This run uses the IHP SG13G2 PDK with a modified .lib file. The gates' delay, capacitance and power values were changed, so the results differ from those of the original IHP SG13G2. The other PDK files (.lef, .gds, wire RC) are unchanged.

**src/rtl/apb_req_arbiter.sv**
```systemverilog
// apb_req_arbiter: round-robin sharing of the APB master command channel.
// Latches one requester's command, holds trnsfr until the APB access
// completes or the watchdog expires, then returns data/status to the owner.

`ifndef ADDR_WIDTH
`define ADDR_WIDTH 32
`endif
`ifndef DATA_WIDTH
`define DATA_WIDTH 32
`endif
`ifndef STRB_SIZE
`define STRB_SIZE 4
`endif

module apb_req_arbiter #(
   parameter int unsigned NUM_REQ = 2,
   parameter int unsigned AW      = `ADDR_WIDTH,
   parameter int unsigned DW      = `DATA_WIDTH,
   parameter int unsigned SW      = `STRB_SIZE,
   parameter int unsigned TIMEOUT = 64
) (
   input  logic                  clk,
   input  logic                  rst_n,
   // requester side
   input  logic [NUM_REQ-1:0]    req_valid,
   input  logic [NUM_REQ-1:0]    req_wr,
   input  logic [NUM_REQ*AW-1:0] req_addr,
   input  logic [NUM_REQ*DW-1:0] req_wdata,
   input  logic [NUM_REQ*SW-1:0] req_strb,
   input  logic [NUM_REQ*2-1:0]  req_dsel,
   output logic [NUM_REQ-1:0]    req_grant,
   output logic [NUM_REQ-1:0]    req_done,
   output logic [DW-1:0]         rsp_rdata,
   output logic                  rsp_err,
   output logic                  busy,
   output logic [1:0]            owner,
   // APB master command channel
   output logic                  trnsfr,
   output logic                  wr,
   output logic [AW-1:0]         address,
   output logic [DW-1:0]         data_in,
   output logic [SW-1:0]         strb,
   output logic [1:0]            dsel,
   input  logic [DW-1:0]         data_out,
   // observed APB phase signals
   input  logic                  sel,
   input  logic                  enable,
   input  logic                  ready,
   input  logic                  slverr
);

   localparam int unsigned IW = (NUM_REQ > 1) ? $clog2(NUM_REQ) : 1;
   localparam int unsigned CW = (TIMEOUT > 0) ? $clog2(TIMEOUT + 1) : 1;

   localparam logic [0:0] ST_IDLE = 1'b0;
   localparam logic [0:0] ST_BUSY = 1'b1;

   // Elaboration-time guard on the supported requester count
   generate
      if (NUM_REQ < 2 || NUM_REQ > 4) begin : g_bad_num_req
         $error("apb_req_arbiter: NUM_REQ must be in 2..4");
      end
   endgenerate

   logic [0:0]         state_q, state_d;
   logic [1:0]         ptr_q, ptr_d;
   logic [CW-1:0]      wd_cnt_q, wd_cnt_d;

   logic               found_c;
   logic [1:0]         win_c;
   int                 idx_c;

   logic               sel_wr_c;
   logic [AW-1:0]      sel_addr_c;
   logic [DW-1:0]      sel_wdata_c;
   logic [SW-1:0]      sel_strb_c;
   logic [1:0]         sel_dsel_c;

   logic               complete_c;
   logic               timeout_c;

   logic [NUM_REQ-1:0] grant_d, done_d;
   logic [DW-1:0]      rdata_d;
   logic               err_d, busy_d, trnsfr_d, wr_d;
   logic [1:0]         owner_d, dsel_d;
   logic [AW-1:0]      addr_d;
   logic [DW-1:0]      wdata_d;
   logic [SW-1:0]      strb_d;

   // Round-robin winner: first valid requester searching upward from ptr
   always_comb begin
      found_c = 1'b0;
      win_c   = 2'd0;
      idx_c   = 0;
      for (int k = int'(NUM_REQ) - 1; k >= 0; k--) begin
         idx_c = int'(ptr_q) + k;
         if (idx_c >= int'(NUM_REQ)) idx_c = idx_c - int'(NUM_REQ);
         if (req_valid[IW'(idx_c)]) begin
            found_c = 1'b1;
            win_c   = 2'(idx_c);
         end
      end
   end

   // Command mux for the winning requester
   always_comb begin
      sel_wr_c    = 1'b0;
      sel_addr_c  = '0;
      sel_wdata_c = '0;
      sel_strb_c  = '0;
      sel_dsel_c  = '0;
      for (int i = 0; i < int'(NUM_REQ); i++) begin
         if (win_c == 2'(i)) begin
            sel_wr_c    = req_wr[i];
            sel_addr_c  = req_addr[i*AW +: AW];
            sel_wdata_c = req_wdata[i*DW +: DW];
            sel_strb_c  = req_strb[i*SW +: SW];
            sel_dsel_c  = req_dsel[i*2 +: 2];
         end
      end
   end

   // Completion and watchdog-expiry qualifiers for the current BUSY cycle
   always_comb begin
      complete_c = sel & enable & ready;
      timeout_c  = (TIMEOUT != 0) && ((wd_cnt_q + CW'(1)) == CW'(TIMEOUT));
   end

   // Next-state and next-output logic
   always_comb begin
      state_d  = state_q;
      ptr_d    = ptr_q;
      wd_cnt_d = wd_cnt_q;
      grant_d  = '0;
      done_d   = '0;
      rdata_d  = rsp_rdata;
      err_d    = rsp_err;
      busy_d   = busy;
      owner_d  = owner;
      trnsfr_d = trnsfr;
      wr_d     = wr;
      addr_d   = address;
      wdata_d  = data_in;
      strb_d   = strb;
      dsel_d   = dsel;

      case (state_q)
         ST_IDLE: begin
            if (found_c) begin
               state_d  = ST_BUSY;
               ptr_d    = (int'(win_c) + 1 >= int'(NUM_REQ)) ? 2'd0 : win_c + 2'd1;
               wd_cnt_d = '0;
               grant_d  = NUM_REQ'(1) << win_c;
               owner_d  = win_c;
               busy_d   = 1'b1;
               trnsfr_d = 1'b1;
               wr_d     = sel_wr_c;
               addr_d   = sel_addr_c;
               wdata_d  = sel_wdata_c;
               strb_d   = sel_strb_c;
               dsel_d   = sel_dsel_c;
            end
         end
         ST_BUSY: begin
            if (complete_c || timeout_c) begin
               state_d  = ST_IDLE;
               trnsfr_d = 1'b0;
               busy_d   = 1'b0;
               done_d   = NUM_REQ'(1) << owner;
               // a real completion takes priority over a coincident timeout
               if (complete_c) begin
                  err_d   = slverr;
                  rdata_d = wr ? '0 : data_out;
               end else begin
                  err_d   = 1'b1;
                  rdata_d = '0;
               end
            end else if (TIMEOUT != 0) begin
               wd_cnt_d = wd_cnt_q + CW'(1);
            end
         end
         default: begin
            state_d = ST_IDLE;
         end
      endcase
   end

   // State, pointer, watchdog and registered outputs
   always_ff @(posedge clk or negedge rst_n) begin
      if (!rst_n) begin
         state_q   <= ST_IDLE;
         ptr_q     <= 2'd0;
         wd_cnt_q  <= '0;
         req_grant <= '0;
         req_done  <= '0;
         rsp_rdata <= '0;
         rsp_err   <= 1'b0;
         busy      <= 1'b0;
         owner     <= 2'd0;
         trnsfr    <= 1'b0;
         wr        <= 1'b0;
         address   <= '0;
         data_in   <= '0;
         strb      <= '0;
         dsel      <= 2'd0;
      end else begin
         state_q   <= state_d;
         ptr_q     <= ptr_d;
         wd_cnt_q  <= wd_cnt_d;
         req_grant <= grant_d;
         req_done  <= done_d;
         rsp_rdata <= rdata_d;
         rsp_err   <= err_d;
         busy      <= busy_d;
         owner     <= owner_d;
         trnsfr    <= trnsfr_d;
         wr        <= wr_d;
         address   <= addr_d;
         data_in   <= wdata_d;
         strb      <= strb_d;
         dsel      <= dsel_d;
      end
   end

endmodule

```
**config.mk**
```make
export PLATFORM = ihp-sg13g2
export DESIGN_NAME = apb_req_arbiter
export DESIGN_NICKNAME = d
export VERILOG_FILES = /design/src/rtl/apb_req_arbiter.sv
export SDC_FILE = /design/constraint.sdc
export NUM_CORES = 1
export LEC_CHECK = 0
export BUFFER_PORTS_ARGS = -buffer_cell sg13g2_buf_2
export CORE_ASPECT_RATIO = 0.7
export CORE_UTILIZATION = 45
export CTS_CLUSTER_DIAMETER = 80
export DETAILED_ROUTE_END_ITERATION = 10
export LIB_FILES = /design/modified/sg13g2_stdcell_typ_1p20V_25C.lib
export PLACE_DENSITY = 0.82
export SLEW_MARGIN = 10
export SYNTH_ARGS = -nofsm -noshare
export SYNTH_HDL_FRONTEND = slang
export SYNTH_SLANG_ARGS = --single-unit
export TNS_END_PERCENT = 20
```
**constraint.sdc**
```tcl
create_clock -name clk -period 4.3 [get_ports clk]
set_clock_uncertainty 0.15 [all_clocks]
set_input_delay 0.215 -clock clk [delete_from_list [all_inputs] [get_ports clk]]
set_output_delay 0.215 -clock clk [all_outputs]
set_load 0.01 [all_outputs]
```
**ihp-sg13g2_excerpts/config.mk**
```make
# From ihp-sg13g2/config.mk (excerpt)
# The design's config.mk overrides what is set with ?=.
export DONT_USE_CELLS += \
sg13g2_lgcp_1 \
sg13g2_sighold \
sg13g2_slgcp_1 \
sg13g2_dfrbp_2
export MIN_ROUTING_LAYER    ?= Metal2
export MAX_ROUTING_LAYER    ?= Metal5
```
**ihp-sg13g2_excerpts/tech.lef**
```lef
# From ihp-sg13g2/lef/sg13g2_tech.lef (excerpt)
LAYER Metal1
  TYPE ROUTING ;
  DIRECTION HORIZONTAL ;
  PITCH 0.42 ;
  WIDTH 0.16 ;
END Metal1
LAYER Metal2
  TYPE ROUTING ;
  DIRECTION VERTICAL ;
  PITCH 0.48 ;
  WIDTH 0.20 ;
END Metal2
LAYER Metal3
  TYPE ROUTING ;
  DIRECTION HORIZONTAL ;
  PITCH 0.42 ;
  WIDTH 0.20 ;
END Metal3
LAYER Metal4
  TYPE ROUTING ;
  DIRECTION VERTICAL ;
  PITCH 0.48 ;
  WIDTH 0.20 ;
END Metal4
LAYER Metal5
  TYPE ROUTING ;
  DIRECTION HORIZONTAL ;
  PITCH 0.42 ;
  WIDTH 0.20 ;
END Metal5
# From ihp-sg13g2/lef/sg13g2_stdcell.lef (excerpt)
SITE CoreSite
  CLASS CORE ;
  SIZE 0.48 BY 3.78 ;
END CoreSite
```
**ihp-sg13g2_excerpts/setRC.tcl**
```tcl
# From ihp-sg13g2/setRC.tcl (excerpt)
# kohm/um and pF/um, for estimates until the routed wires are extracted.
set_layer_rc -layer Metal2 -resistance 2.53519E-03 -capacitance 1.69121E-04
set_layer_rc -layer Metal3 -resistance 1.54329E-03 -capacitance 1.82832E-04
set_layer_rc -layer Metal4 -resistance 6.31424E-04 -capacitance 1.66454E-04
set_layer_rc -layer Metal5 -resistance 6.84051E-04 -capacitance 8.57431E-05
set_wire_rc -signal -resistance 2.07259E-03 -capacitance 1.73072E-04
set_wire_rc -clock -resistance 2.48603E-03 -capacitance 1.44812E-04
```
**ihp-sg13g2_excerpts/modified/cells.lib**
```liberty
/* modified .lib (not the original values) */
/* An excerpt, not the whole library; the values are the modified ones that the flow read. It holds,
   for a selection of cell families, the type with the most total area after synthesis. Some cells
   of the worst setup path after layout are included. Some of that path's arcs have their delay
   table, with only the index points near the path's slews and loads. The other tables are samples,
   cut to their first index points. Other cells, attributes and tables are omitted. */
/* /design/modified/sg13g2_stdcell_typ_1p20V_25C.lib (modified) */
library (sg13g2_stdcell_typ_1p20V_25C) {
  delay_model : table_lookup;
  capacitive_load_unit (1,pf);
  leakage_power_unit : "1pW";
  time_unit : "1ns";
  voltage_unit : "1V";
  nom_voltage : 1.2;
  power_lut_template (POWER_7x7ds1) {
    variable_1 : input_transition_time;
    variable_2 : total_output_net_capacitance;
  }
  lu_table_template (TIMING_DELAY_7x7ds1) {
    variable_1 : input_net_transition;
    variable_2 : total_output_net_capacitance;
  }
  power_lut_template (passive_POWER_7x1ds1) {
    variable_1 : input_transition_time;
  }
  cell (sg13g2_a21oi_1) {
    area : 9.072;
    cell_leakage_power : 187.742;
    pin (Y) {
      direction : "output";
      function : "!((A1*A2)+B1)";
      max_capacitance : 0.3;
      internal_power () {
        related_pin : "B1";
        rise_power (POWER_7x7ds1) {
          index_1 ("0.0186, 0.0966, 0.174");
          index_2 ("0.001, 0.0234, 0.039");
          values ( \
            "0.00229297, 0.00275047, 0.00270826", \
            "0.00223219, 0.00249601, 0.00254512", \
            "0.00238965, 0.00241774, 0.00247858" \
          );
        }
      }
    }
    pin (A1) {
      direction : "input";
      capacitance : 0.0030742;
    }
    pin (A2) {
      direction : "input";
      capacitance : 0.00311048;
    }
    pin (B1) {
      direction : "input";
      capacitance : 0.00293586;
    }
  }
  cell (sg13g2_a21oi_2) {
    area : 14.5152;
    pin (Y) {
      direction : "output";
      function : "!((A1*A2)+B1)";
      max_capacitance : 0.6;
      timing () {
        related_pin : "A2";
        timing_sense : negative_unate;
        timing_type : combinational;
        cell_rise (TIMING_DELAY_7x7ds1) {
          index_1 ("0.3294, 0.6408");
          index_2 ("0.001, 0.0468, 0.078");
          values ( \
            "0.119645, 0.307694, 0.40871", \
            "0.14494, 0.389446, 0.506514" \
          );
        }
      }
    }
    pin (A1) {
      direction : "input";
      capacitance : 0.0059293;
    }
    pin (A2) {
      direction : "input";
      capacitance : 0.00620189;
    }
    pin (B1) {
      direction : "input";
      capacitance : 0.00575291;
    }
  }
  cell (sg13g2_and3_1) {
    area : 12.7008;
    cell_leakage_power : 146.662;
    pin (X) {
      direction : "output";
      function : "(A*B*C)";
      max_capacitance : 0.3;
      timing () {
        related_pin : "A";
        timing_sense : positive_unate;
        timing_type : combinational;
        cell_rise (TIMING_DELAY_7x7ds1) {
          index_1 ("0.0186, 0.0966");
          index_2 ("0.001, 0.0234");
          values ( \
            "0.0800114, 0.147302", \
            "0.108313, 0.176058" \
          );
        }
      }
    }
    pin (A) {
      direction : "input";
      capacitance : 0.00180036;
    }
    pin (B) {
      direction : "input";
      capacitance : 0.00178523;
    }
    pin (C) {
      direction : "input";
      capacitance : 0.00179096;
    }
  }
  cell (sg13g2_buf_1) {
    area : 7.2576;
    cell_leakage_power : 148.928;
    pin (X) {
      direction : "output";
      function : "A";
      max_capacitance : 0.3;
      timing () {
        related_pin : "A";
        timing_sense : positive_unate;
        timing_type : combinational;
        cell_rise (TIMING_DELAY_7x7ds1) {
          index_1 ("0.0186, 0.0966, 0.174, 0.3294, 0.6408");
          index_2 ("0.001, 0.0234, 0.039, 0.0648, 0.108");
          values ( \
            "0.052683, 0.122234, 0.168424, 0.244668, 0.372027", \
            "0.0879528, 0.158182, 0.204448, 0.280571, 0.408125", \
            "0.110015, 0.181026, 0.227204, 0.303456, 0.430839", \
            "0.140882, 0.214866, 0.260957, 0.336865, 0.464099", \
            "0.182379, 0.263948, 0.309644, 0.385455, 0.512216" \
          );
        }
      }
    }
    pin (A) {
      direction : "input";
      capacitance : 0.00165227;
    }
  }
  cell (sg13g2_dfrbpq_1) {
    area : 48.9888;
    cell_leakage_power : 546.252;
    pin (Q) {
      direction : "output";
      function : "IQ";
      max_capacitance : 0.3;
      timing () {
        related_pin : "CLK";
        timing_sense : non_unate;
        timing_type : rising_edge;
        cell_rise (TIMING_DELAY_7x7ds1) {
          index_1 ("0.0186, 0.0966, 0.174");
          index_2 ("0.001, 0.0234, 0.039");
          values ( \
            "0.251662, 0.356705, 0.426444", \
            "0.312152, 0.41812, 0.488046", \
            "0.353479, 0.459253, 0.52916" \
          );
        }
      }
    }
    pin (CLK) {
      direction : "input";
      capacitance : 0.00196647;
      internal_power () {
        rise_power (passive_POWER_7x1ds1) {
          index_1 ("0.0186, 0.0966, 0.174");
          values ( \
            "0.0150236, 0.0144983, 0.0145342" \
          );
        }
      }
    }
    pin (D) {
      direction : "input";
      capacitance : 0.00100793;
    }
    pin (RESET_B) {
      direction : "input";
      capacitance : 0.00361153;
    }
    ff (IQ,IQN) {
      clear : "RESET_B'";
      clocked_on : "CLK";
      next_state : "D";
    }
  }
  cell (sg13g2_inv_1) {
    area : 5.4432;
    cell_leakage_power : 97.655;
    pin (Y) {
      direction : "output";
      function : "!(A)";
      max_capacitance : 0.3;
      timing () {
        related_pin : "A";
        timing_sense : negative_unate;
        timing_type : combinational;
        cell_rise (TIMING_DELAY_7x7ds1) {
          index_1 ("0.0186, 0.0966, 0.174");
          index_2 ("0.001, 0.0234");
          values ( \
            "0.0261172, 0.107819", \
            "0.0505884, 0.161771", \
            "0.0628133, 0.204508" \
          );
        }
      }
    }
    pin (A) {
      direction : "input";
      capacitance : 0.00215059;
    }
  }
  cell (sg13g2_mux2_1) {
    area : 18.144;
    cell_leakage_power : 359.655;
    pin (X) {
      direction : "output";
      function : "(!S*A0)+(S*A1)";
      max_capacitance : 0.3;
      timing () {
        related_pin : "A0";
        timing_sense : positive_unate;
        timing_type : combinational;
        cell_rise (TIMING_DELAY_7x7ds1) {
          index_1 ("0.0186, 0.0966");
          index_2 ("0.001, 0.0234");
          values ( \
            "0.105757, 0.200291", \
            "0.153296, 0.248276" \
          );
        }
      }
    }
    pin (A0) {
      direction : "input";
      capacitance : 0.00247469;
    }
    pin (A1) {
      direction : "input";
      capacitance : 0.0025673;
    }
    pin (S) {
      direction : "input";
      capacitance : 0.00449478;
    }
  }
  cell (sg13g2_nand4_1) {
    area : 10.8864;
    cell_leakage_power : 130.948;
    pin (Y) {
      direction : "output";
      function : "!(A*B*C*D)";
      max_capacitance : 0.3;
      timing () {
        related_pin : "D";
        timing_sense : negative_unate;
        timing_type : combinational;
        cell_fall (TIMING_DELAY_7x7ds1) {
          index_1 ("0.0186, 0.0966, 0.174");
          index_2 ("0.001, 0.0234, 0.039, 0.0648");
          values ( \
            "0.0871041, 0.273935, 0.402611, 0.6148", \
            "0.114234, 0.304484, 0.43354, 0.646587", \
            "0.132825, 0.329108, 0.458728, 0.671743" \
          );
        }
      }
    }
    pin (A) {
      direction : "input";
      capacitance : 0.00212456;
    }
    pin (B) {
      direction : "input";
      capacitance : 0.00222765;
    }
    pin (C) {
      direction : "input";
      capacitance : 0.00224151;
    }
    pin (D) {
      direction : "input";
      capacitance : 0.00221951;
    }
  }
  cell (sg13g2_nor2b_1) {
    area : 9.072;
    cell_leakage_power : 158.915;
    pin (Y) {
      direction : "output";
      function : "!(A+!B_N)";
      max_capacitance : 0.3;
      internal_power () {
        related_pin : "B_N";
        rise_power (POWER_7x7ds1) {
          index_1 ("0.0186, 0.0966, 0.174");
          index_2 ("0.001, 0.0234");
          values ( \
            "0.0054573, 0.0056665", \
            "0.00533269, 0.00560046", \
            "0.00529097, 0.00553692" \
          );
        }
      }
    }
    pin (A) {
      direction : "input";
      capacitance : 0.00198797;
    }
    pin (B_N) {
      direction : "input";
      capacitance : 0.00154083;
    }
  }
  cell (sg13g2_nor2b_2) {
    area : 12.7008;
    pin (Y) {
      direction : "output";
      function : "!(A+!B_N)";
      max_capacitance : 0.6;
      timing () {
        related_pin : "B_N";
        timing_sense : positive_unate;
        timing_type : combinational;
        cell_rise (TIMING_DELAY_7x7ds1) {
          index_1 ("0.0966, 0.174, 0.3294");
          index_2 ("0.001, 0.0468, 0.078");
          values ( \
            "0.1877, 0.405924, 0.550958", \
            "0.228346, 0.447847, 0.592825", \
            "0.288023, 0.510098, 0.655136" \
          );
        }
      }
    }
    pin (A) {
      direction : "input";
      capacitance : 0.00385672;
    }
    pin (B_N) {
      direction : "input";
      capacitance : 0.00182272;
    }
  }
  cell (sg13g2_o21ai_1) {
    area : 9.072;
    cell_leakage_power : 201.358;
    pin (Y) {
      direction : "output";
      function : "!((A1+A2)*B1)";
      max_capacitance : 0.3;
      timing () {
        related_pin : "A2";
        timing_sense : negative_unate;
        timing_type : combinational;
        cell_fall (TIMING_DELAY_7x7ds1) {
          index_1 ("0.174, 0.3294, 0.6408");
          index_2 ("0.001, 0.0234, 0.039");
          values ( \
            "0.0963473, 0.252995, 0.34016", \
            "0.115586, 0.312588, 0.410248", \
            "0.135558, 0.402472, 0.52236" \
          );
        }
      }
    }
    pin (A1) {
      direction : "input";
      capacitance : 0.00333783;
    }
    pin (A2) {
      direction : "input";
      capacitance : 0.00330719;
    }
    pin (B1) {
      direction : "input";
      capacitance : 0.00317753;
    }
  }
  cell (sg13g2_or2_1) {
    area : 9.072;
    cell_leakage_power : 96.5118;
    pin (X) {
      direction : "output";
      function : "(A+B)";
      max_capacitance : 0.3;
      timing () {
        related_pin : "A";
        timing_sense : positive_unate;
        timing_type : combinational;
        cell_rise (TIMING_DELAY_7x7ds1) {
          index_1 ("0.0186, 0.0966, 0.174");
          index_2 ("0.001, 0.0234, 0.039");
          values ( \
            "0.0484754, 0.105213, 0.142566", \
            "0.0804361, 0.137624, 0.175022", \
            "0.101047, 0.158983, 0.196346" \
          );
        }
      }
    }
    pin (A) {
      direction : "input";
      capacitance : 0.00175281;
    }
    pin (B) {
      direction : "input";
      capacitance : 0.00163096;
    }
  }
  cell (sg13g2_tielo) {
    area : 7.2576;
    cell_leakage_power : 44.543;
    pin (L_LO) {
      direction : "output";
      function : "0";
    }
  }
  cell (sg13g2_xor2_1) {
    area : 14.5152;
    cell_leakage_power : 267.985;
    pin (X) {
      direction : "output";
      function : "(A^B)";
      max_capacitance : 0.3;
      timing () {
        related_pin : "A";
        timing_sense : non_unate;
        timing_type : combinational;
        cell_rise (TIMING_DELAY_7x7ds1) {
          index_1 ("0.0186, 0.0966, 0.174");
          index_2 ("0.001, 0.0234");
          values ( \
            "0.0822167, 0.266934", \
            "0.122275, 0.313274", \
            "0.14679, 0.352282" \
          );
        }
      }
    }
    pin (A) {
      direction : "input";
      capacitance : 0.00494093;
    }
    pin (B) {
      direction : "input";
      capacitance : 0.00441662;
    }
  }
}
```
# results with the modified .lib
# Cells and area after synthesis, for the excerpt's cell types
[synth_cell_usage] cell="dfrbpq_1" count=119 total_area_um2=5829.7
[synth_cell_usage] cell="a21oi_1" count=143 total_area_um2=1297.3
[synth_cell_usage] cell="nor2b_1" count=71 total_area_um2=644.1
[synth_cell_usage] cell="nand4_1" count=36 total_area_um2=391.9
[synth_cell_usage] cell="o21ai_1" count=35 total_area_um2=317.5
[synth_cell_usage] cell="buf_1" count=35 total_area_um2=254.0
[synth_cell_usage] cell="inv_1" count=37 total_area_um2=201.4
[synth_cell_usage] cell="and3_1" count=5 total_area_um2=63.5
[synth_cell_usage] cell="mux2_1" count=3 total_area_um2=54.4
[synth_cell_usage] cell="a21oi_2" count=1 total_area_um2=14.5
[synth_cell_usage] cell="xor2_1" count=1 total_area_um2=14.5
[synth_cell_usage] cell="nor2b_2" count=1 total_area_um2=12.7
[synth_cell_usage] cell="or2_1" count=1 total_area_um2=9.1
[synth_cell_usage] cell="tielo" count=1 total_area_um2=7.3
[synth_cell_usage] cell="types not in the excerpt (12)" count=112 total_area_um2=1039.5
[synth_cell_usage] cell="all cells" count=601 total_area_um2=10151.5

# Cell delays on the worst setup path of the routed design
# With extracted wires. A load is pins plus wire; the timer also models wire resistance, so a delay can differ from the table's value at that load.
[layout_path_start] path_type="register to register" launch_clk_at_ns=0.3420
[layout_arcs] cell="dfrbpq_1" arc="CLK->Q" edges="rise->rise" input_wire_delay_ns=0.0000 in_slew_ns=0.0240 load_cap_pF=0.0158 cell_delay_ns=0.3254 t_out_ns=0.6674
[layout_arcs] cell="nor2b_2" arc="B_N->Y" edges="rise->rise" input_wire_delay_ns=0.0001 in_slew_ns=0.1167 load_cap_pF=0.0140 cell_delay_ns=0.2602 t_out_ns=0.9278
[layout_arcs] cell="nand4_1" arc="D->Y" edges="rise->fall" input_wire_delay_ns=0.0001 in_slew_ns=0.1312 load_cap_pF=0.0285 cell_delay_ns=0.3577 t_out_ns=1.2856
[layout_arcs] cell="a21oi_2" arc="A2->Y" edges="fall->rise" input_wire_delay_ns=0.0001 in_slew_ns=0.3543 load_cap_pF=0.0316 cell_delay_ns=0.2503 t_out_ns=1.5361
[layout_arcs] cell="buf_1" arc="A->X" edges="rise->rise" input_wire_delay_ns=0.0004 in_slew_ns=0.1940 load_cap_pF=0.0170 cell_delay_ns=0.1650 t_out_ns=1.7014
[layout_arcs] cell="buf_1" arc="A->X" edges="rise->rise" input_wire_delay_ns=0.0002 in_slew_ns=0.0846 load_cap_pF=0.0433 cell_delay_ns=0.2114 t_out_ns=1.9130
[layout_arcs] cell="buf_1" arc="A->X" edges="rise->rise" input_wire_delay_ns=0.0005 in_slew_ns=0.1924 load_cap_pF=0.0302 cell_delay_ns=0.2048 t_out_ns=2.1183
[layout_arcs] cell="buf_1" arc="A->X" edges="rise->rise" input_wire_delay_ns=0.0005 in_slew_ns=0.1371 load_cap_pF=0.0426 cell_delay_ns=0.2266 t_out_ns=2.3453
[layout_arcs] cell="o21ai_1" arc="A2->Y" edges="rise->fall" input_wire_delay_ns=0.0006 in_slew_ns=0.1894 load_cap_pF=0.0098 cell_delay_ns=0.1613 t_out_ns=2.5072
[layout_path_end] arrival_time_ns=2.5074 required_ns=4.2648 slack_ns=1.7574

# results with the modified .lib
==> summary.md <==
| Metric | Value |
|---|---|
| Status | `finished, violations left` |
| Failing checks | `fanout limit` |
| Die X | `approximately 210 um` |
| Dpl cells | `927` |
| Compound-Gate Fraction of Synth Area | `17.0%` |
| Initial cell density of the core | `between 40% and 50%` |
| Tmin final | `between 2 and 3 ns` |
| Synth cell types | `26` |
| DR WL Metal4 | `between 1.5 and 2 mm` |
| DRC viols | `0` |
| Net Switching | `1.25 mW` |
| Worst EP required | `roughly 4.3 ns` |
| Yosys warning total | `1` |
| Layout cell share with drive strength beyond 1 | `31.8%` |
| Sw Share | `between 20 and 25%` |
| Die ar. | `between 0.03 and 0.04 mm^2` |
| I/O Buffers | `291` |
| Flops & latches, synth | `119` |
| PwrDens | `359 mW/mm^2` |
| Cells after Synth | `around 600` |
| Crit path max-delay cell type | `nand4_1` |
| Global-route wire length before repair | `45.5 mm` |
| Io pins | `294` |
| Seq/Total Area, Yosys | `57.4%` |
| Overall global routing resource usage | `roughly 12%` |
| P&R area growth vs syn | `57.7%` |
| DR WL Metal3 | `between 10 and 15 mm` |
| Vias post-DR | `6216` |
| Worst EP arrival | `2.51 ns` |
| CP Capture Type | `register` |
| Post-DRT Antenna Nets | `0` |
| Delay-heaviest family, CP | `buffers and inverters` |
| Share of total power in sequential cells | `53.6%` |
| Reg-to-reg endpoint | `rsp_rdata[5]` |
| Peak supply drop | `between 4 and 5 mV` |
| RePlAce Congestion | `0.580` |
| RSZ-0062 raised after global routing | `false` |
| Antenna violations before repair | `0` |
| Reg clk slew, reported paths | `0.03 ns` |
| Final Setup Violations | `0` |
| Hold Startpoint | `req_addr[60]` |
| Root buffer cell | `buf_8` |
| Most common cell after layout, fill and taps aside | `buf_2` |
| Inserted Diodes | `0` |
| Min Hold Slack | `about 0.018 ns` |
| FMAX | `393 MHz` |
| Post-synthesis area per instance | `16.9 um^2` |
| WS Path Type | `reg -> reg` |
| Grt total ovfl | `0` |
| Worst hold path depth | `3` |
| DRT Pass-1 Iters | `4` |
| Slew HR | `85.1%` |
| Initial DRC count | `413` |
| XOR/XNOR Fraction of Synth Area | `0.143%` |
| Die Height | `161 um` |
| Final Max Tran Viols | `0` |
| Final Core Density | `73.9%` |
| Combinational power share | `23.0%` |
| Cell mode on critical path | `buf_1` |
| Max Root-Sink Buffers | `3` |
| R2R cell count | `8` |
| Syn Std Cell Area | `0.0102 mm^2` |
| Main combinational cell family by area after synthesis | `simple AND/OR/NAND/NOR gates` |
| CP cell instances | `nor2b_2 > nand4_1 > a21oi_2 > buf_1 > buf_1 > buf_1 > buf_1 > o21ai_1` |
| Number of max-cap violations | `0` |
| Reg2reg start | `wd_cnt_q[5]` |
| Clock network power share | `between 20% and 30%` |
| CTS Buf Count | `between 40 and 50` |
| Via/cell ratio | `around 5.7` |
| Max-fanout violation count | `1` |
| Fin. Hold Viols | `0` |
| Worst-path maximum fanout | `8` |
| Worst slew pin tran | `0.375 ns` |
| Avg WL per Cell | `approximately 29 um` |
| Post-cts sizing count | `0` |
| Vias in the first global route | `6168` |
| Most frequent cells in the layout | `buf_2, a21oi_1, dfrbpq_1` |
| H-tree depth | `5` |
| P_int | `4.50 mW` |
| Top Metal Used | `Metal4` |
| Tapcell Cnt | `0` |
| Rows | `32` |
| Post-Synthesis Net Count | `783` |
| Setup slack, reg-to-reg | `1.76 ns` |
| Drt total wl | `31.1 mm` |
| Mux share of post-synthesis cell area | `less than 1%` |
| Largest net degree at the start of global routing | `17` |
| Clock Sinks | `about 120` |
| CP bufs+invs | `4` |
| Setup Total Neg Slack | `0 ns` |
| Worst-skew pair later-pin latency | `0.34 ns` |
| Fin crit share | `around three fifths` |
| Hold worst-path end | `address[28]` |
| Metal2 wire length | `around 17 mm` |
| Simple logic cell fraction of the synthesized area | `roughly 17%` |
| Critical Path Max Stage Delay | `0.36 ns` |
| HPWL after DPL | `about 21 mm` |
| CP Launch Type | `register` |
| Core ar. | `0.0217 mm^2` |
| Final net count | `1257` |
| CTS tree | `done` |
| Cell Count, Final, Fillers Out | `approximately 1100` |
| Min-delay worst type | `in -> reg` |
| P_leak | `around 530 nW` |
| Total power | `5.75 mW` |
==> stage by stage <==
step / setup WS (ns) / instance area, um^2
floorplan: 2.90 / 10200
global placement: 2.06 / 12900
detailed placement: 1.95 / 12900
CTS: 1.90 / 16000
global route: 1.56 / 16000
finish: 1.76 / 16000
==> cell families after synthesis <==
family                    Yosys count
DFF                               119
muxes                               3
buffers and inverters              90
xor gates and xnor gates            1
other                               1
AOI/OAI and AO/OA                 187
and+or+nand+nor                   200
==> state kept, by name (all words and copies together) (netlist names) <==
| name | count |
|---|---|
| state_q | 1 |
| owner | 1 |
| req_grant | 2 |
| strb | 4 |
| data_in | 32 |
| req_done | 2 |
| address | 32 |
| wd_cnt_q | 7 |
| trnsfr | 1 |
| ptr_q | 1 |
| rsp_rdata | 32 |
| wr | 1 |
| dsel | 2 |
| rsp_err | 1 |
==> power groups by stage <==
| stage | sequential (mW) | clock [mW] | combinational (mW) |
|---|---|---|---|
| global placement | 3.07 | 0 | 1.21 |
| floorplan | 3.16 | 0 | 0.570 |
| detailed placement | 3.09 | 0 | 1.24 |
| global route | 3.12 | 1.42 | 1.46 |
| finish | 3.08 | 1.35 | 1.32 |
| CTS | 3.08 | 1.35 | 1.30 |
==> cell type report <==
class | instances | area, um^2
inverters | 38 | 209
clock buffers | 49 | 1500
multi-input cells | 391 | 3550
flip-flops and latches | 119 | 5830
clock inverters | 9 | 49.0
repair buffers | 475 | 4860
fillers | 872 | 5650
tie cells | 1 | 7.26
==> worst max path at each step <==
stage	from	to	slack [ns]	cells past startpoint
after floorplan	wd_cnt_q[5]	rsp_rdata[10]	2.90	6
after global placement	wd_cnt_q[5]	rsp_rdata[8]	2.06	8
after detailed placement	wd_cnt_q[5]	rsp_rdata[9]	1.95	8
after CTS	wd_cnt_q[5]	rsp_rdata[5]	1.90	8
after global routing	wd_cnt_q[5]	rsp_rdata[5]	1.56	8
final	wd_cnt_q[5]	rsp_rdata[5]	1.76	8
==> Yosys cell counts <==
cell | count | area [um^2]
nor2_1 | 74 | 537
inv_2 | 1 | 7.26
buf_1 | 35 | 254
and3_1 | 5 | 63.5
a21o_1 | 5 | 63.5
a21oi_2 | 1 | 14.5
mux2_1 | 3 | 54.4
nor2b_2 | 1 | 12.7
or2_1 | 1 | 9.07
o21ai_1 | 35 | 318
buf_2 | 4 | 36.3
dfrbpq_1 | 119 | 5830
nand4_1 | 36 | 392
dlygate4sd2_1 | 2 | 29.0
nand3_1 | 3 | 27.2
buf_8 | 8 | 189
a21oi_1 | 143 | 1300
nor2b_1 | 71 | 644
inv_1 | 37 | 201
nor2_2 | 1 | 10.9
nand2_1 | 5 | 36.3
buf_4 | 3 | 43.5
tielo | 1 | 7.26
and2_1 | 3 | 27.2
a22oi_1 | 3 | 32.5
xor2_1 | 1 | 14.5
==> tightest hold or removal path, cell delays in order <==
cell	delay [ns]
buf_2	0.06
a21oi_1	0.09
a21oi_1	0.08
==> repair_timing <==
item / in CTS / in global routing
hold buffers: 95 / 2
setup buffers: 0 / 0
endpoints found under the hold margin: 96 / 2
==> layer usage <==
layer   up-vias  track usage (%)
Metal2     2877             30.4
Metal4        0            0.737
Metal3      264             16.6
Metal1     3075                -
Metal5        -                0
Note: power is estimated with default switching activity, not from simulation.
